<file path="config.mk">
export PLATFORM = ihp-sg13g2
export DESIGN_NAME = hilo_mdu_ctrl
export DESIGN_NICKNAME = d
export VERILOG_FILES = /design/src/rtl/hilo_mdu_ctrl.sv
export SDC_FILE = /design/constraint.sdc
export NUM_CORES = 1
export LEC_CHECK = 0
export BUFFER_PORTS_ARGS = -buffer_cell sg13g2_buf_2
export CORE_ASPECT_RATIO = 1.2
export CORE_MARGIN = 25
export CORE_UTILIZATION = 35
export CTS_CLUSTER_DIAMETER = 40
export DETAILED_ROUTE_END_ITERATION = 6
export SLEW_MARGIN = 5
export SYNTH_ARGS = -nofsm -noshare
export SYNTH_HDL_FRONTEND = slang
export SYNTH_SLANG_ARGS = --single-unit
</file>
<file path="constraint.sdc">
create_clock -name clk -period 2.9 [get_ports clk]
set_clock_uncertainty 0.1 [all_clocks]
set_input_delay 0.58 -clock clk [delete_from_list [all_inputs] [get_ports clk]]
set_output_delay 0.58 -clock clk [all_outputs]
set_load 0.01 [all_outputs]
</file>
<file path="src/rtl/hilo_mdu_ctrl.sv">
// hilo_mdu_ctrl: sequencer for the iterative multiply/divide unit and the
// HI/LO register pair. MULT/MULTU run a shift-add multiply and DIV/DIVU run a
// restoring divide, one bit per cycle for DATA_W cycles. A final fix-up cycle
// applies the sign correction and writes HI/LO. MFHI/MFLO/MTHI/MTLO are served
// directly, and the pipeline is stalled while a result is still in flight.
module hilo_mdu_ctrl #(
    parameter int DATA_W = 32
) (
    input  logic              clk,
    input  logic              rst,
    input  logic              md_valid,
    input  logic [5:0]        funct,
    input  logic [DATA_W-1:0] rs_data,
    input  logic [DATA_W-1:0] rt_data,
    output logic              stall,
    output logic              busy,
    output logic              done,
    output logic [DATA_W-1:0] hilo_rdata,
    output logic [DATA_W-1:0] hi,
    output logic [DATA_W-1:0] lo
);

    localparam int CNT_W = $clog2(DATA_W) + 1;

    localparam logic [5:0] F_MFHI  = 6'h10;
    localparam logic [5:0] F_MTHI  = 6'h11;
    localparam logic [5:0] F_MFLO  = 6'h12;
    localparam logic [5:0] F_MTLO  = 6'h13;
    localparam logic [5:0] F_MULT  = 6'h18;
    localparam logic [5:0] F_MULTU = 6'h19;
    localparam logic [5:0] F_DIV   = 6'h1A;
    localparam logic [5:0] F_DIVU  = 6'h1B;

    typedef enum logic [1:0] {
        S_IDLE,
        S_RUN,
        S_FIX
    } state_t;

    state_t state;
    state_t state_nxt;

    // Shared 2*DATA_W-bit working register.
    // Multiply: {partial product, remaining multiplier bits}.
    // Divide:   {partial remainder, dividend bits becoming quotient bits}.
    logic [2*DATA_W-1:0] acc;
    logic [DATA_W-1:0]   opb;
    logic [CNT_W-1:0]    cnt;
    logic                op_div;
    logic                neg_main;
    logic                neg_rem;
    logic                div_zero;

    logic                is_md;
    logic                is_hilo_op;
    logic                is_signed;
    logic                start;
    logic                rs_neg;
    logic                rt_neg;
    logic [DATA_W-1:0]   abs_rs;
    logic [DATA_W-1:0]   abs_rt;

    logic [DATA_W:0]     mul_sum;
    logic [2*DATA_W-1:0] mul_next;
    logic [DATA_W:0]     div_trial;
    logic                div_ok;
    logic [2*DATA_W-1:0] div_next;

    logic [2*DATA_W-1:0] prod_fix;
    logic [DATA_W-1:0]   quot_fix;
    logic [DATA_W-1:0]   rem_fix;

    // Decode of the instruction presented by the pipeline
    always_comb begin
        is_md      = (funct == F_MULT) || (funct == F_MULTU) ||
                     (funct == F_DIV)  || (funct == F_DIVU);
        is_hilo_op = is_md || (funct == F_MFHI) || (funct == F_MTHI) ||
                     (funct == F_MFLO) || (funct == F_MTLO);
        is_signed  = (funct == F_MULT) || (funct == F_DIV);
        start      = (state == S_IDLE) && md_valid && is_md;
        rs_neg     = is_signed && rs_data[DATA_W-1];
        rt_neg     = is_signed && rt_data[DATA_W-1];
        abs_rs     = rs_neg ? -rs_data : rs_data;
        abs_rt     = rt_neg ? -rt_data : rt_data;
    end

    // One iteration of shift-add multiply and of restoring divide
    always_comb begin
        mul_sum   = {1'b0, acc[2*DATA_W-1:DATA_W]} +
                    {1'b0, (acc[0] ? opb : {DATA_W{1'b0}})};
        mul_next  = {mul_sum, acc[DATA_W-1:1]};
        div_trial = {acc[2*DATA_W-1:DATA_W], acc[DATA_W-1]} - {1'b0, opb};
        div_ok    = ~div_trial[DATA_W];
        div_next  = div_ok ? {div_trial[DATA_W-1:0], acc[DATA_W-2:0], 1'b1}
                           : {acc[2*DATA_W-2:0], 1'b0};
    end

    // Sign correction of the raw magnitudes, used in the fix-up cycle
    always_comb begin
        prod_fix = neg_main ? -acc : acc;
        quot_fix = div_zero ? {DATA_W{1'b1}}
                            : (neg_main ? -acc[DATA_W-1:0] : acc[DATA_W-1:0]);
        rem_fix  = neg_rem ? -acc[2*DATA_W-1:DATA_W] : acc[2*DATA_W-1:DATA_W];
    end

    // State register
    always_ff @(posedge clk) begin
        if (rst) begin
            state <= S_IDLE;
        end else begin
            state <= state_nxt;
        end
    end

    // Next-state logic: IDLE -> RUN for DATA_W iterations -> FIX -> IDLE
    always_comb begin
        state_nxt = state;
        case (state)
            S_IDLE: if (start) state_nxt = S_RUN;
            S_RUN:  if (cnt == CNT_W'(DATA_W - 1)) state_nxt = S_FIX;
            S_FIX:  state_nxt = S_IDLE;
            default: state_nxt = S_IDLE;
        endcase
    end

    // Datapath: operand capture, iteration, HI/LO writes and the done pulse
    always_ff @(posedge clk) begin
        if (rst) begin
            acc      <= '0;
            opb      <= '0;
            cnt      <= '0;
            op_div   <= 1'b0;
            neg_main <= 1'b0;
            neg_rem  <= 1'b0;
            div_zero <= 1'b0;
            hi       <= '0;
            lo       <= '0;
            done     <= 1'b0;
        end else begin
            done <= (state == S_FIX);
            case (state)
                S_IDLE: begin
                    if (start) begin
                        op_div   <= funct[1];
                        neg_main <= rs_neg ^ rt_neg;
                        neg_rem  <= rs_neg;
                        div_zero <= funct[1] && (rt_data == '0);
                        cnt      <= '0;
                        if (funct[1]) begin
                            acc <= {{DATA_W{1'b0}}, abs_rs};
                            opb <= abs_rt;
                        end else begin
                            acc <= {{DATA_W{1'b0}}, abs_rt};
                            opb <= abs_rs;
                        end
                    end else if (md_valid && (funct == F_MTHI)) begin
                        hi <= rs_data;
                    end else if (md_valid && (funct == F_MTLO)) begin
                        lo <= rs_data;
                    end
                end
                S_RUN: begin
                    acc <= op_div ? div_next : mul_next;
                    cnt <= cnt + 1'b1;
                end
                S_FIX: begin
                    if (op_div) begin
                        hi <= rem_fix;
                        lo <= quot_fix;
                    end else begin
                        hi <= prod_fix[2*DATA_W-1:DATA_W];
                        lo <= prod_fix[DATA_W-1:0];
                    end
                end
                default: ;
            endcase
        end
    end

    // Status outputs and the MFHI/MFLO read port
    always_comb begin
        busy  = (state != S_IDLE);
        stall = busy && md_valid && is_hilo_op;
        hilo_rdata = '0;
        if (funct == F_MFHI) hilo_rdata = hi;
        else if (funct == F_MFLO) hilo_rdata = lo;
    end

endmodule

</file>
<file path="ihp-sg13g2_excerpts/config.mk">
# Excerpt of ihp-sg13g2/config.mk
# A value set with ?= is a default, which the design's own settings replace.
export DONT_USE_CELLS += \
sg13g2_lgcp_1 \
sg13g2_sighold \
sg13g2_slgcp_1 \
sg13g2_dfrbp_2
export MIN_ROUTING_LAYER    ?= Metal2
export MAX_ROUTING_LAYER    ?= Metal5
</file>
<file path="ihp-sg13g2_excerpts/tech.lef">
# Excerpt of ihp-sg13g2/lef/sg13g2_tech.lef
LAYER Metal2
  TYPE ROUTING ;
  DIRECTION VERTICAL ;
  PITCH 0.48 ;
  WIDTH 0.20 ;
END Metal2
LAYER Metal3
  TYPE ROUTING ;
  DIRECTION HORIZONTAL ;
  PITCH 0.42 ;
  WIDTH 0.20 ;
END Metal3
LAYER Metal4
  TYPE ROUTING ;
  DIRECTION VERTICAL ;
  PITCH 0.48 ;
  WIDTH 0.20 ;
END Metal4
LAYER Metal5
  TYPE ROUTING ;
  DIRECTION HORIZONTAL ;
  PITCH 0.42 ;
  WIDTH 0.20 ;
END Metal5
# Excerpt of ihp-sg13g2/lef/sg13g2_stdcell.lef
SITE CoreSite
  CLASS CORE ;
  SIZE 0.48 BY 3.78 ;
END CoreSite
</file>
<file path="ihp-sg13g2_excerpts/setRC.tcl">
# Excerpt of ihp-sg13g2/setRC.tcl
# kohm/um and pF/um, for estimates until the routed wires are extracted.
set_layer_rc -layer Metal2 -resistance 2.53519E-03 -capacitance 1.69121E-04
set_layer_rc -layer Metal3 -resistance 1.54329E-03 -capacitance 1.82832E-04
set_layer_rc -layer Metal4 -resistance 6.31424E-04 -capacitance 1.66454E-04
set_layer_rc -layer Metal5 -resistance 6.84051E-04 -capacitance 8.57431E-05
set_wire_rc -signal -resistance 2.07259E-03 -capacitance 1.73072E-04
set_wire_rc -clock -resistance 2.48603E-03 -capacitance 1.44812E-04
</file>
<file path="ihp-sg13g2_excerpts/cells.lib">
/* An excerpt, not the whole library; the values are those that the flow read. Cells: for some kinds
   of gate, the type with the most instances after synthesis of the first run. Some cells of the
   worst setup path after synthesis of the first run are included. Delay tables are given for some
   arcs of that path, cut to the rows and columns near its slews and loads. Further tables are
   examples, with their first few index points only. Other cells, attributes and tables are omitted.
   */
/* ihp-sg13g2/lib/sg13g2_stdcell_typ_1p20V_25C.lib */
library (sg13g2_stdcell_typ_1p20V_25C) {
  delay_model : table_lookup;
  capacitive_load_unit (1,pf);
  leakage_power_unit : "1pW";
  time_unit : "1ns";
  voltage_unit : "1V";
  input_threshold_pct_fall : 50;
  input_threshold_pct_rise : 50;
  nom_temperature : 25;
  nom_voltage : 1.2;
  output_threshold_pct_fall : 50;
  output_threshold_pct_rise : 50;
  slew_lower_threshold_pct_fall : 20;
  slew_lower_threshold_pct_rise : 20;
  slew_upper_threshold_pct_fall : 80;
  slew_upper_threshold_pct_rise : 80;
  operating_conditions (sg13g2_stdcell_typ_1p20V_25C) {
    process : 1;
    temperature : 25;
    voltage : 1.2;
  }
  power_lut_template (POWER_7x7ds1) {
    variable_1 : input_transition_time;
    variable_2 : total_output_net_capacitance;
  }
  lu_table_template (TIMING_DELAY_7x7ds1) {
    variable_1 : input_net_transition;
    variable_2 : total_output_net_capacitance;
  }
  cell (sg13g2_a21oi_1) {
    area : 9.072;
    cell_leakage_power : 114.477;
    pin (Y) {
      direction : "output";
      function : "!((A1*A2)+B1)";
    }
    pin (A1) {
      direction : "input";
      capacitance : 0.00301392;
    }
    pin (A2) {
      direction : "input";
      capacitance : 0.00304949;
    }
    pin (B1) {
      direction : "input";
      capacitance : 0.00287829;
    }
  }
  cell (sg13g2_and4_1) {
    area : 14.5152;
    pin (X) {
      direction : "output";
      function : "(A*B*C*D)";
      timing () {
        related_pin : "C";
        timing_sense : positive_unate;
        timing_type : combinational;
        cell_rise (TIMING_DELAY_7x7ds1) {
          index_1 ("0.0186, 0.0966, 0.174, 0.3294");
          index_2 ("0.001, 0.0234");
          values ( \
            "0.135677, 0.218892", \
            "0.163985, 0.247489", \
            "0.185561, 0.270213", \
            "0.219531, 0.307341" \
          );
        }
      }
    }
    pin (A) {
      direction : "input";
      capacitance : 0.00236977;
    }
    pin (B) {
      direction : "input";
      capacitance : 0.00249579;
    }
    pin (C) {
      direction : "input";
      capacitance : 0.00249119;
    }
    pin (D) {
      direction : "input";
      capacitance : 0.00249915;
    }
  }
  cell (sg13g2_buf_1) {
    area : 7.2576;
    cell_leakage_power : 110.317;
    pin (X) {
      direction : "output";
      function : "A";
    }
    pin (A) {
      direction : "input";
      capacitance : 0.00226339;
    }
  }
  cell (sg13g2_buf_2) {
    area : 9.072;
    pin (X) {
      direction : "output";
      function : "A";
      timing () {
        related_pin : "A";
        timing_sense : positive_unate;
        timing_type : combinational;
        cell_fall (TIMING_DELAY_7x7ds1) {
          index_1 ("0.0186, 0.0966");
          index_2 ("0.001, 0.0468");
          values ( \
            "0.0610477, 0.122568", \
            "0.0973287, 0.160149" \
          );
        }
      }
    }
    pin (A) {
      direction : "input";
      capacitance : 0.00261926;
    }
  }
  cell (sg13g2_mux2_1) {
    area : 18.144;
    pin (X) {
      direction : "output";
      function : "(!S*A0)+(S*A1)";
      timing () {
        related_pin : "A0";
        timing_sense : positive_unate;
        timing_type : combinational;
        cell_rise (TIMING_DELAY_7x7ds1) {
          index_1 ("0.0186, 0.0966");
          index_2 ("0.001, 0.0234");
          values ( \
            "0.0777625, 0.147273", \
            "0.112718, 0.182556" \
          );
        }
      }
    }
    pin (A0) {
      direction : "input";
      capacitance : 0.00278055;
    }
    pin (A1) {
      direction : "input";
      capacitance : 0.00288461;
    }
    pin (S) {
      direction : "input";
      capacitance : 0.00505031;
    }
  }
  cell (sg13g2_nand2_1) {
    area : 7.2576;
    cell_leakage_power : 81.2456;
    pin (Y) {
      direction : "output";
      function : "!(A*B)";
    }
    pin (A) {
      direction : "input";
      capacitance : 0.00288593;
    }
    pin (B) {
      direction : "input";
      capacitance : 0.00297812;
    }
  }
  cell (sg13g2_nand2b_1) {
    area : 9.072;
    pin (Y) {
      direction : "output";
      function : "!(!A_N*B)";
      timing () {
        related_pin : "B";
        timing_sense : negative_unate;
        timing_type : combinational;
        cell_fall (TIMING_DELAY_7x7ds1) {
          index_1 ("0.0186, 0.0966");
          index_2 ("0.001, 0.0234");
          values ( \
            "0.0378554, 0.132506", \
            "0.0611691, 0.167966" \
          );
        }
      }
    }
    pin (A_N) {
      direction : "input";
      capacitance : 0.00224218;
    }
    pin (B) {
      direction : "input";
      capacitance : 0.00302537;
    }
  }
  cell (sg13g2_nor2_1) {
    area : 7.2576;
    cell_leakage_power : 82.9235;
    pin (Y) {
      direction : "output";
      function : "!(A+B)";
    }
    pin (A) {
      direction : "input";
      capacitance : 0.00304068;
    }
    pin (B) {
      direction : "input";
      capacitance : 0.00291906;
    }
  }
  cell (sg13g2_nor4_2) {
    area : 21.7728;
    pin (Y) {
      direction : "output";
      function : "!(A+B+C+D)";
      timing () {
        related_pin : "B";
        timing_sense : negative_unate;
        timing_type : combinational;
        cell_rise (TIMING_DELAY_7x7ds1) {
          index_1 ("0.0186, 0.0966, 0.174");
          index_2 ("0.001, 0.0468");
          values ( \
            "0.106402, 0.381209", \
            "0.131772, 0.407908", \
            "0.148284, 0.429142" \
          );
        }
      }
    }
    pin (A) {
      direction : "input";
      capacitance : 0.00575888;
    }
    pin (B) {
      direction : "input";
      capacitance : 0.00571716;
    }
    pin (C) {
      direction : "input";
      capacitance : 0.00567206;
    }
    pin (D) {
      direction : "input";
      capacitance : 0.00553397;
    }
  }
  cell (sg13g2_o21ai_1) {
    area : 9.072;
    cell_leakage_power : 126.64;
    pin (Y) {
      direction : "output";
      function : "!((A1+A2)*B1)";
      timing () {
        related_pin : "A2";
        timing_sense : negative_unate;
        timing_type : combinational;
        cell_fall (TIMING_DELAY_7x7ds1) {
          index_1 ("0.0186, 0.0966");
          index_2 ("0.001, 0.0234");
          values ( \
            "0.0393224, 0.133673", \
            "0.0625656, 0.168741" \
          );
        }
      }
      internal_power () {
        related_pin : "B1";
        rise_power (POWER_7x7ds1) {
          index_1 ("0.0186, 0.0966, 0.174");
          index_2 ("0.001, 0.0234, 0.039");
          values ( \
            "0.00172614, 0.00224959, 0.00224182", \
            "0.00156982, 0.00200902, 0.00204874", \
            "0.00172095, 0.00186158, 0.00200056" \
          );
        }
      }
    }
    pin (A1) {
      direction : "input";
      capacitance : 0.00337155;
    }
    pin (A2) {
      direction : "input";
      capacitance : 0.0033406;
    }
    pin (B1) {
      direction : "input";
      capacitance : 0.00320963;
    }
  }
  cell (sg13g2_or3_1) {
    area : 12.7008;
    pin (X) {
      direction : "output";
      function : "(A+B+C)";
      timing () {
        related_pin : "B";
        timing_sense : positive_unate;
        timing_type : combinational;
        cell_fall (TIMING_DELAY_7x7ds1) {
          index_1 ("0.0186, 0.0966");
          index_2 ("0.001, 0.0234");
          values ( \
            "0.128107, 0.203094", \
            "0.156272, 0.231527" \
          );
        }
      }
    }
    pin (A) {
      direction : "input";
      capacitance : 0.00259423;
    }
    pin (B) {
      direction : "input";
      capacitance : 0.00252763;
    }
    pin (C) {
      direction : "input";
      capacitance : 0.00240308;
    }
  }
}
</file>
==> Word level (Yosys, flattened, before mapping) <==
Cells that the tools add are included.
{ "totals": {"regBits": 173, "input_bits": 73} }
{ "op_classes": {"n_bitwise": 1, "eq_ne": 17, "muxes": 29, "reduce_logical": 27, "add_sub_neg": 8} }
{ "ops": {"columns": ["op", "n"], "rows": [
  ["$mux 32", 17],
  ["$mux 64", 4],
  ["$neg 32->32", 4],
  ["$pmux 32 s2", 2],
  ["$pmux 64 s2", 1],
  ["$neg 64->64", 1],
  ["$eq 6x5->1 const B", 9],
  ["$add 32x32->33", 1],
  ["$sub 33x32->33", 1],
  ["$logic_not 32->1", 1],
  ["$pmux 6 s2", 1],
  ["$logic_and 1x1->1", 9],
  ["$logic_or 1x1->1", 8],
  ["$ne 2x2->1 const B", 4],
  ["$add 6x1->6 const B", 1],
  ["$mux 6", 1],
  ["$reduce_and 2->1", 3],
  ["$reduce_bool 2->1", 3],
  ["$mux 2", 2],
  ["$ne 2x1->1 const B", 2],
  ["$pmux 2 s2", 1],
  ["$reduce_and 4->1", 1],
  ["$reduce_and 3->1", 1],
  ["$eq 2x1->1 const B", 1],
  ["other kinds (3)", 3]
]} }

==> Depth between registers and ports, before layout <==
Gate-level depths: netlist of the first run.
{ "logic_depth": {"depth_word": 9, "mapped_depth": 18, "depth_no_buf": 12} }

==> Worst setup path after synthesis of the first run <==
Ideal clock, no wire load.
{ "synth_path": {"path_kind": "in2reg", "start": "input rt_data[0]", "end": "register acc[30]", "cell_stages": 16, "setup_ns": 0.126, "t_arrival_ns": 2.296, "slack_ns": 0.377, "path_buffers": 5, "cell_sequence": "buf_2 nor4_2 and4_1 buf_1 nand4_1 buf_1 or3_1 buf_2 or3_1 buf_4 nor3_2 nand2b_1 o21ai_1 xor2_1 mux2_1 o21ai_1"} }
{ "synth_via": {"elab_chain_len": 5} }
{ "synth_lines": {"columns": ["element", "line", "source"], "rows": [
  ["start, declared", "14", "input logic [DATA_W-1:0] rt_data,"],
  ["$neg 32->32", "84", "abs_rt = rt_neg ? -rt_data : rt_data;"],
  ["$mux 32", "84", null],
  ["$mux 32", "149", "if (funct[1]) begin"],
  ["$mux 64", "143", "if (start) begin"],
  ["$pmux 64 s2", "141", "case (state)"],
  ["end signal, assigned", "150", "acc <= {{DATA_W{1'b0}}, abs_rs};"],
  ["end signal, assigned", "153", "acc <= {{DATA_W{1'b0}}, abs_rt};"],
  ["end signal, assigned", "163", "acc <= op_div ? div_next : mul_next;"],
  ["end, declared", "46", "logic [2*DATA_W-1:0] acc;"]
]} }
Every way passes these cells. The select of a mux whose other input is x is not followed.
A chain may end at the register's enable or synchronous reset.

==> Worst setup path in the final report of the first run <==
{ "layout_path": {"start": "register acc[0]", "end": "register acc[59]"} }
{ "layout_via": {"elab_chain_len": 4} }
{ "layout_lines": {"columns": ["element", "line", "source"], "rows": [
  ["$mux 32", "90", "{1'b0, (acc[0] ? opb : {DATA_W{1'b0}})};"],
  ["$add 32x32->33", "89", "mul_sum = {1'b0, acc[2*DATA_W-1:DATA_W]} +"],
  ["$mux 64", "163", null],
  ["$pmux 64 s2", "141", null]
]} }
Every way passes these cells.

==> The excerpt's cells in the synthesized netlist of the first run <==
{ "synth_cell_usage": {"columns": ["lib_cell", "n", "total_area_um2"], "rows": [
  ["buf_1", 278, 2017.6],
  ["nand2_1", 269, 1952.3],
  ["nor2_1", 268, 1945.0],
  ["o21ai_1", 257, 2331.5],
  ["a21oi_1", 230, 2086.6],
  ["nand2b_1", 95, 861.8],
  ["mux2_1", 69, 1251.9],
  ["buf_2", 53, 480.8],
  ["or3_1", 15, 190.5],
  ["nor4_2", 8, 174.2],
  ["and4_1", 7, 101.6],
  ["other types (25)", 1052, 18533.3],
  ["total", 2601, 31927.2]
]} }

==> Worst setup path after synthesis of the first run, arc by arc <==
Ideal clock, no wire load.
{ "synth_launch": {"path_kind": "in2reg", "port_arrival_ns": 0.5800} }
{ "synth_arcs": {"columns": ["lib_cell", "pins", "edges", "input_slew_ns", "fanout", "load_pF", "cell_delay_ns", "t_out_ns"], "rows": [
  ["buf_2", "A to X", "fall to fall", 0.0000, 5, 0.0167, 0.0733, 0.6533],
  ["nor4_2", "B to Y", "fall to rise", 0.0379, 3, 0.0074, 0.1511, 0.8044],
  ["and4_1", "C to X", "rise to rise", 0.1245, 1, 0.0023, 0.1766, 0.9811],
  ["buf_1", "A to X", "rise to rise", 0.0370, 3, 0.0092, 0.0816, 1.0627],
  ["nand4_1", "B to Y", "rise to fall", 0.0479, 1, 0.0022, 0.0909, 1.1536],
  ["buf_1", "A to X", "fall to fall", 0.0668, 4, 0.0113, 0.0988, 1.2524],
  ["or3_1", "B to X", "fall to fall", 0.0456, 1, 0.0026, 0.1431, 1.3955],
  ["buf_2", "A to X", "fall to fall", 0.0332, 6, 0.0174, 0.0899, 1.4853],
  ["or3_1", "B to X", "fall to fall", 0.0398, 1, 0.0036, 0.1443, 1.6296],
  ["buf_4", "A to X", "fall to fall", 0.0361, 5, 0.0179, 0.0826, 1.7122],
  ["nor3_2", "B to Y", "fall to rise", 0.0292, 2, 0.0061, 0.0911, 1.8033],
  ["nand2b_1", "B to Y", "rise to fall", 0.0807, 3, 0.0088, 0.0929, 1.8962],
  ["o21ai_1", "A2 to Y", "fall to rise", 0.0696, 1, 0.0052, 0.1082, 2.0044],
  ["xor2_1", "B to X", "rise to rise", 0.0941, 2, 0.0059, 0.1339, 2.1383],
  ["mux2_1", "A0 to X", "rise to rise", 0.0768, 1, 0.0035, 0.1117, 2.2500],
  ["o21ai_1", "A2 to Y", "rise to fall", 0.0362, 1, 0.0014, 0.0464, 2.2964]
]} }
{ "synth_path_end": {"t_arrival_ns": 2.2964, "required_ns": 2.6736, "slack_ns": 0.3772} }

==> results of run 1 <==
-- metal layers --
layer   up-vias  share of wire (%)  routed length [µm]
Metal1     9432                  -                   -
Metal2     8688                 49               42670
Metal3      687                 45               39680
Metal4       19                5.6                4922
Metal5        -               0.16                 137
-- power groups by stage --
stage                     sequential (µW)  clock, µW  combinational, µW
after floorplan                      3300          0                517
after global placement               3310          0                714
after detailed placement             3310          0                718
after CTS                            3290       3490                723
after global routing                 3290       3600                809
final                                3290       3470                739
-- placed cells by master, fill, tap and decap left out, types with 25 or more instances in the layout --
| cell | count |
|---|---|
| o21ai_1 | 257 |
| mux2_1 | 69 |
| nor2_1 | 268 |
| nand2b_1 | 95 |
| buf_2 | 186 |
| nor4_1 | 25 |
| inv_1 | 79 |
| tiehi | 173 |
| xnor2_1 | 132 |
| dfrbpq_1 | 173 |
| or2_1 | 52 |
| nand2_1 | 269 |
| nor3_1 | 60 |
| a21o_1 | 37 |
| nor2b_1 | 44 |
| buf_1 | 295 |
| and2_1 | 80 |
| buf_16 | 49 |
| a22oi_1 | 69 |
| xor2_1 | 85 |
| a21oi_1 | 230 |
| a221oi_1 | 68 |
| nand3_1 | 54 |
-- worst reg2reg max path: stages, from the launching register on --
cell      delay (ns)
dfrbpq_1        0.19
buf_2           0.14
buf_1           0.16
a21oi_1         0.09
or4_1           0.22
a221oi_1        0.15
or2_1           0.17
a21o_1          0.26
a221oi_1        0.19
o21ai_1         0.23
nand4_1         0.16
nand4_1         0.12
mux2_1          0.19
or4_1           0.16
nand3_1         0.04
-- layout make-up --
cell class,instances,area [µm²],share of cell area [%]
Multi-Input combinational cell,2001,20130,55.09
Inverter,66,359.3,0.9830
Clock buffer,49,2223,6.082
Sequential cell,173,8475,23.19
Clock inverter,13,70.76,0.1936
Timing Repair Buffer,491,4028,11.02
Tie cell,173,1256,3.436
-- registers in the layout, indices dropped and copies added (netlist names) --
signal / cells
acc: 64
hi: 32
lo: 32
opb: 32
cnt: 6
state: 2
div_zero: 1
done: 1
neg_main: 1
neg_rem: 1
op_div: 1
-- per-stage QoR --
stage	hold WS, ns	area (µm²)	total power [µW]	utilization [%]	worst slack, ns
6_report	0.2095	36550	7502	40.40	0.2063
5_1_grt	0.2379	36550	7704	40.40	0.006745
4_1_cts	0.2158	36470	7504	40.32	0.1208
3_5_place_dp	0.2086	34180	4031	37.79	0.09131
3_3_place_gp	0.2040	34180	4026	37.79	0.1180
2_1_floorplan	0.1854	33180	3813	-	0.3772
-- cell families after synthesis --
logic type	count (synthesis)	share of synthesized area, %
simple gates	1053	28.44
mux	69	3.921
other cells	1	0.02273
xor+xnor	217	9.866
compound gates	662	20.79
buf+inv	426	10.41
flops	173	26.54
-- timing repair --
action / in CTS / in global routing
hold buffers: 0 / 0
setup buffers: 0 / 8
resized for setup: 0 / 3
setup endpoints to repair: 0 / 7
-- worst paths after layout --
check,startpoint,depth (start not counted),slack (ns),to
min reg2reg,cnt[5],2,0.21,cnt[5]
max,acc[0],14,0.21,acc[59]
min,cnt[5],2,0.21,cnt[5]
max reg2reg,acc[0],14,0.21,acc[59]
==> out/qor.yml, run 1 <==
place:
  dp_hpwl_mm: 71.91
  place_inst: 2896
  gp_congestion: 0.5459
  io_buffers: 171
setup_path:
  path_class: "reg2reg"
  critPathLaunchType: "register"
  critPathMaxStageDelay_ns: 0.26
  critPathSlowestCell: "a21o_1"
  worstPathCellList: "buf_2, buf_1, a21oi_1, or4_1, a221oi_1, or2_1, a21o_1, a221oi_1, o21ai_1, nand4_1, nand4_1, mux2_1, or4_1, nand3_1"
  crit_buf_inv: 2
  cp.arrival_ns: 2.78
  crit_path_end_kind: "register"
  cp_top_family: "compound AO/OA/AOI/OAI gates"
  required_ns: 2.98
  critPathMaxFanout: 7
route:
  ant_nets: 0
  drt-wirelength-per-cell_um: 29.47
  vias: 18830
  drc: 0
  vias_per_cell: 6.347
  first_iter_violations: 1295
  firstDrtPassIters: 5
  wl_mm: 87.41
grt:
  antenna_found_initial: 0
  use_metal3_pct: 14.59
  grt_pass1_wl_mm: 130.0
  grt_busiest_layer: "Metal2"
  overflow: 0
  grt_use_metal4_pct: 0.07556
  grt_util_metal2_pct: 22.35
  grt_max_degree: 17
  grt_pass1_vias: 17930
  grt_usage_pct: 9.052
power_and_ir_drop:
  irDropWorstVdd_mv: 10.31
  sequentialPowerShare_pct: 43.8
  switchingPower_uw: 1479
  power.leakage_uw: 3.498
  pwr-share-clk_pct: 46.3
  powerDensity_mw_per_mm2: 205.3
  switching_share_pct: 19.71
  comb_power_share_pct: 9.9
  internal_power_uw: 6020
clock_tree:
  numClockSinks: 173
  tritoncts: "built"
  cts_buffers: 49
  h-tree-depth: 5
  cts_root_buf: "buf_16"
  clockBufferDepth: 3
  clk_pin_slew_ns: 0.02
  clk_latency_ns: 0.30
floorplan:
  dieArea_mm2: 0.1241
  start_util_pct: 35.30
  taps: 0
  core-area_mm2: 0.09045
  pin_count: 172
  fp.dieW_um: 325.7
  rows: 87
  fp.dieH_um: 380.9
run:
  drv_cap: 0
layout:
  nets: 3028
  instances_no_fill: 2966
  syn_to_final_growth_pct: 14.46
  antennaDiodeCount: 0
  fill_cells: 5933
  drive_above_1_share_pct: 8.867
logic_synthesis:
  synth_area_mm2: 0.03193
  ys.flop_type: "dfrbpq_1"
  syn_area_per_cell_um2: 12.28
  seq_area_frac_synth_pct: 26.54
  yosysWarnings: 1
  synth_area_leader_cell: "dfrbpq_1"
  synth_top_cell_area_share_pct: 26.54
  synthesis.instances: 2601
  synth.most_common_cell: "buf_1"
  synthTopCellsByCount: "278 x buf_1, 269 x nand2_1, 268 x nor2_1"
  synthDistinctLibCells: 36
  ys_top_cells_by_area: "dfrbpq_1 27%, o21ai_1 7.3%, a21oi_1 6.5%"
  synth_seq_cells: 173
timing:
  drv_fanout: 1
  max_freq_mhz: 371.2
  hold_viol_final: 0
  period_minus_slack_ns: 2.694
  setup-tns-final_ns: 0
  grt_setup_unrepaired: "no"
  fin_crit_sh_pct: 92.89
  finalSetupViolCount: 0
  worstMarginPinSlew_ns: 0.5725
  drv_slew: 0
  slew-limit-headroom_pct: 77.17
hold_path:
  hold_class: "reg2reg"
status:
  status: "finished, violations left"
  violations: "max-fanout violations"
No activity file was read; power rests on OpenSTA's default activity.
==> run 2: changes to the inputs <==
--- a/config.mk
+++ b/config.mk
@@ -5,12 +5,15 @@
 export SDC_FILE = /design/constraint.sdc
 export NUM_CORES = 1
 export LEC_CHECK = 0
+export ABC_AREA = 1
 export BUFFER_PORTS_ARGS = -buffer_cell sg13g2_buf_2
 export CORE_ASPECT_RATIO = 1.2
 export CORE_MARGIN = 25
 export CORE_UTILIZATION = 35
 export CTS_CLUSTER_DIAMETER = 40
 export DETAILED_ROUTE_END_ITERATION = 6
+export GPL_ROUTABILITY_DRIVEN = 0
+export RECOVER_POWER = 100
 export SLEW_MARGIN = 5
 export SYNTH_ARGS = -nofsm -noshare
 export SYNTH_HDL_FRONTEND = slang
==> out/qor.yml, run 2 <==
status:
  status: "finished, violations left"
  violations: "max-fanout violations, negative setup slack"
setup_path:
  r2r_start: "acc[2]"
  critical_path.startpoint: "acc[2]"
  cp.arrival_ns: 4.11
  path_class: "reg2reg"
  crit_path_end_kind: "register"
  critPathMaxStageDelay_ns: 0.19
  critPathMaxFanout: 5
  critPathSlowestCell: "dfrbpq_2"
  required_ns: 2.99
  critPathLaunchType: "register"
  crit_path_frequent_cell: "nor2_2"
hold_path:
  min-delay-start: "cnt[2]"
  hold_class: "reg2reg"
logic_synthesis:
  syn_area_per_cell_um2: 11.53
  synth_seq_cells: 173
  yosysWarnings: 1
  synthTopCellsByCount: "386 x nand2_1, 264 x inv_1, 254 x o21ai_1"
  ys_top_cells_by_area: "dfrbpq_1 31%, nand2_1 10%, o21ai_1 8.4%"
  seq_area_frac_synth_pct: 30.83
  synth_area_leader_cell: "dfrbpq_1"
  synth.most_common_cell: "nand2_1"
  synth_top_cell_area_share_pct: 30.83
  synth_area_mm2: 0.02749
  ys.flop_type: "dfrbpq_1"
  synthesis.instances: 2384
  synthDistinctLibCells: 33
route:
  drt-wirelength-per-cell_um: 26.33
  ant_nets: 0
  vias: 19870
  drc: 0
  vias_per_cell: 5.911
  wl_mm: 88.52
  first_iter_violations: 1613
  firstDrtPassIters: 5
floorplan:
  fp.dieW_um: 305.9
  taps: 0
  pin_count: 172
  core-area_mm2: 0.07722
  start_util_pct: 35.60
  fp.dieH_um: 357.0
  dieArea_mm2: 0.1092
  rows: 80
layout:
  syn_to_final_growth_pct: 37.59
  final_common_cell: "buf_1"
  drive_above_1_share_pct: 12.61
  antennaDiodeCount: 0
  nets: 3424
  top_register: "acc"
  fill_cells: 4782
  design_area_mm2: 0.03783
  most-common-layout-cells: "777 x buf_1, 306 x nand2_1, 264 x inv_1, 254 x o21ai_1, 191 x a21oi_1"
  largest_reg_flops: 64
timing:
  hold_viol_final: 0
  grt_setup_unrepaired: "yes"
  drv_fanout: 1
  fin_crit_sh_pct: 138.9
  finalSetupViolCount: 91
  fin_ws_ns: -1.128
  period_minus_slack_ns: 4.028
  drv_slew: 0
  worstMarginPinSlew_ns: 0.4965
  holdWs_ns: 0.1880
  max_freq_mhz: 248.3
  slew-limit-headroom_pct: 80.20
run:
  drv_cap: 0
clock_tree:
  clk_pin_slew_ns: 0.02
  clockBufferDepth: 3
  h-tree-depth: 5
  clk_latency_ns: 0.30
  numClockSinks: 173
  tritoncts: "built"
  cts_root_buf: "buf_16"
  cts_buffers: 49
  cts_hold_buf: 0
power_and_ir_drop:
  powerDensity_mw_per_mm2: 204.1
  irDropWorstVdd_mv: 6.997
  power.leakage_uw: 2.648
place:
  io_buffers: 171
  dp_hpwl_mm: 69.12
  place_area_mm2: 0.03318
grt:
  antenna_found_initial: 0
  overflow: 0
  grt_usage_pct: 10.29
  grt_max_degree: 17
  grt_pass1_vias: 18540
  grt_pass1_wl_mm: 131.2
run 2: power by group:
part | internal (µW) | switching (µW)
logic | 432 | 524
clock network | 2460 | 1010
registers | 3280 | 18.0
run 2: stage by stage:
step	util, %	total power, µW	TNS [ns]	cells	worst slack [ns]
after global placement	42.97	3989	-56.12	3088	-1.138
after global routing	48.99	7918	-84.54	3362	-1.436
after floorplan	-	3712	-16.29	2556	-0.5950
after detailed placement	42.97	4003	-61.61	3088	-1.127
final	48.99	7723	-59.79	3362	-1.128
after CTS	48.03	7615	-50.00	3334	-0.9693
run 2: final cells by class:
type / instances / area (µm²) / share of cell area (%)
clock buffers: 49 / 2223 / 5.876
clock inverters: 13 / 70.76 / 0.1871
inverters: 274 / 1559 / 4.120
multi-input cells: 1735 / 16590 / 43.84
flip-flops and latches: 173 / 8488 / 22.44
tie cells: 173 / 1256 / 3.319
repair buffers: 945 / 7648 / 20.22
run 2: metal layers:
metal   GRT usage (%)  up-vias  routed length (µm)
Metal1              -     9785                   -
Metal2          25.14     9064               42110
Metal3          16.17     1005               39050
Metal4         0.8364       20                7229
Metal5              0        -                 130
run 2: cells by family (layout without fill, tap and decap cells):
family,Yosys count,in the layout,share of synthesized area (%)
and+or+nand+nor,982,982,29.09
AOI/OAI and AO/OA,622,622,22.10
buffers and inverters,475,1281,11.04
DFF,173,173,30.83
xor gates and xnor gates,131,131,6.917
other,1,173,0.02640
run 2: worst paths after layout:
kind	end	slack, ns	cells after the start
setup / recovery	hi[29]	-1.13	46
hold / removal	cnt[2]	0.19	2
setup reg to reg	hi[29]	-1.13	46
hold reg to reg	cnt[2]	0.19	2
run 2: what timing repair did:
action,4_1_cts,5_1_grt
endpoints found under the setup margin,90,101
pin swaps,33,129
setup buffers,188,122
resized for setup,63,134
run 2: critical path: cells and delay by family (launching register included):
family / cells / cell delay [ns]
AO/OA/AOI/OAI: 3 / 0.34
AND/OR/NAND/NOR: 34 / 2.75
flip-flops: 1 / 0.19
buffers and inverters: 9 / 0.55
==> run 3: changes to the inputs <==
--- a/config.mk
+++ b/config.mk
@@ -9,7 +9,7 @@
 export BUFFER_PORTS_ARGS = -buffer_cell sg13g2_buf_2
 export CORE_ASPECT_RATIO = 1.2
 export CORE_MARGIN = 25
-export CORE_UTILIZATION = 35
+export CORE_UTILIZATION = 37
 export CTS_CLUSTER_DIAMETER = 40
 export DETAILED_ROUTE_END_ITERATION = 6
 export GPL_ROUTABILITY_DRIVEN = 0
==> constraint.sdc (replaced) <==
create_clock -name clk -period 5 [get_ports clk]
set_clock_uncertainty 0.1 [all_clocks]
set_input_delay 1 -clock clk [delete_from_list [all_inputs] [get_ports clk]]
set_output_delay 1 -clock clk [all_outputs]
set_load 0.01 [all_outputs]
==> out/qor.yml, run 3 (synthesis gave the netlist of run 2 again) <==
power_and_ir_drop:
  irDropWorstVdd_mv: 9.114
  powerDensity_mw_per_mm2: 131.8
  switching_share_pct: 19.04
  pwr-share-clk_pct: 47.1
  internal_power_uw: 3433
  power.leakage_uw: 2.672
  comb_power_share_pct: 7.8
  switchingPower_uw: 808.0
  sequentialPowerShare_pct: 45.1
  power_uw: 4243
setup_path:
  path_class: "reg2reg"
  cp.arrival_ns: 4.57
  crit_path_frequent_cell: "nor2_2"
  critPathSlowestCell: "dfrbpq_1"
  required_ns: 5.08
  critPathLaunchType: "register"
  crit_path_end_kind: "register"
  critPathMaxStageDelay_ns: 0.28
  critPathMaxFanout: 7
floorplan:
  fp.dieH_um: 348.6
  core-area_mm2: 0.07317
  rows: 78
  fp.dieW_um: 298.8
  start_util_pct: 37.58
  taps: 0
  dieArea_mm2: 0.1042
  pin_count: 172
timing:
  hold_viol_final: 0
  slew-limit-headroom_pct: 79.24
  fin_crit_sh_pct: 89.77
  drv_fanout: 1
  worstMarginPinSlew_ns: 0.5205
  setup-tns-final_ns: 0
  finalSetupViolCount: 0
  grt_setup_unrepaired: "no"
  drv_slew: 0
  max_freq_mhz: 222.8
  fin_ws_ns: 0.5117
  period_minus_slack_ns: 4.488
place:
  dp_hpwl_mm: 64.57
  place_ws_ns: 0.3256
  io_buffers: 171
clock_tree:
  clockBufferDepth: 3
  clk_pin_slew_ns: 0.02
  h-tree-depth: 5
  tritoncts: "built"
  numClockSinks: 173
  cts_root_buf: "buf_16"
  cts_buffers: 49
  clk_latency_ns: 0.30
status:
  status: "finished, violations left"
  violations: "max-fanout violations"
route:
  wl_metal4_mm: 4.329
  wl_mm: 76.66
  drc: 0
  ant_nets: 0
  vias: 17130
  drt-wirelength-per-cell_um: 27.69
  first_iter_violations: 1334
  firstDrtPassIters: 5
  wl_metal2_mm: 38.26
  wl_metal3_mm: 34.07
  vias_per_cell: 6.189
layout:
  final_util_pct: 44.01
  syn_to_final_growth_pct: 17.13
  most-common-layout-cells: "387 x nand2_1, 281 x buf_1, 278 x inv_1, 254 x o21ai_1, 219 x a21oi_1"
  antennaDiodeCount: 0
  drive_above_1_share_pct: 5.564
  final_common_cell: "nand2_1"
  fill_cells: 4733
  largest_reg_flops: 64
  seq_area_mm2: 0.008475
  multi_input_area_mm2: 0.01597
  top_register: "acc"
  nets: 2830
hold_path:
  hold_class: "reg2reg"
grt:
  antenna_found_initial: 0
  grt_usage_pct: 9.521
  grt_pass1_vias: 16370
  grt_max_degree: 17
  overflow: 0
  grt_pass1_wl_mm: 115.8
run:
  drv_cap: 0
-- run 3: critical path: cells and delay by family, from the launching register on --
kind,cells,cell delay (ns)
AND/OR/NAND/NOR,34,3.33
buffers and inverters,6,0.28
flip-flops,1,0.28
AO/OA/AOI/OAI,3,0.39
-- run 3: final timing paths --
check               from  endpoint  slack [ns]  depth (start not counted)
setup / recovery  acc[0]    hi[25]        0.51                         43
hold / removal    cnt[2]    cnt[2]        0.19                          2
setup reg to reg  acc[0]    hi[25]        0.51                         43
hold reg to reg   cnt[2]    cnt[2]        0.19                          2
-- run 3: layout make-up --
cell class                 count  area share [%]
clock inverter                13          0.2197
multi-input combinational   1735           49.61
sequential                   173           26.32
inverter                     274           4.750
tie                          173           3.899
timing repair buffer         351           8.305
clock buffer                  49           6.902
-- run 3: power by group through the flow --
stage	Combinational, µW	Clock [µW]	Sequential, µW
after CTS	328	2010	1910
final	331	2000	1910
after detailed placement	326	0	1930
after floorplan	224	0	1920
after global placement	321	0	1930
after global routing	368	2070	1910
-- run 3: layer usage --
| layer | up-vias | part of all wire [%] | track usage (%) |
|---|---|---|---|
| Metal1 | 8571 | - | - |
| Metal2 | 7912 | 50 | 23.72 |
| Metal3 | 645 | 44 | 15.08 |
| Metal4 | 2 | 5.6 | 0.1309 |
| Metal5 | - | 0.0026 | 0 |
-- run 3: stage by stage --
| stage | hold slack (ns) | std cells | cell area, µm² |
|---|---|---|---|
| 6_report | 0.1881 | 2768 | 32200 |
| 3_3_place_gp | 0.1732 | 2705 | 30090 |
| 2_1_floorplan | 0.1646 | 2556 | 28740 |
| 4_1_cts | 0.1822 | 2767 | 32390 |
| 5_1_grt | 0.2060 | 2768 | 32200 |
| 3_5_place_dp | 0.1777 | 2705 | 30090 |
-- run 3: repair_timing --
action	4_1_cts	5_1_grt
setup endpoints to repair	0	1
hold buffers	0	0
setup buffers	0	1
gates resized for setup	0	2
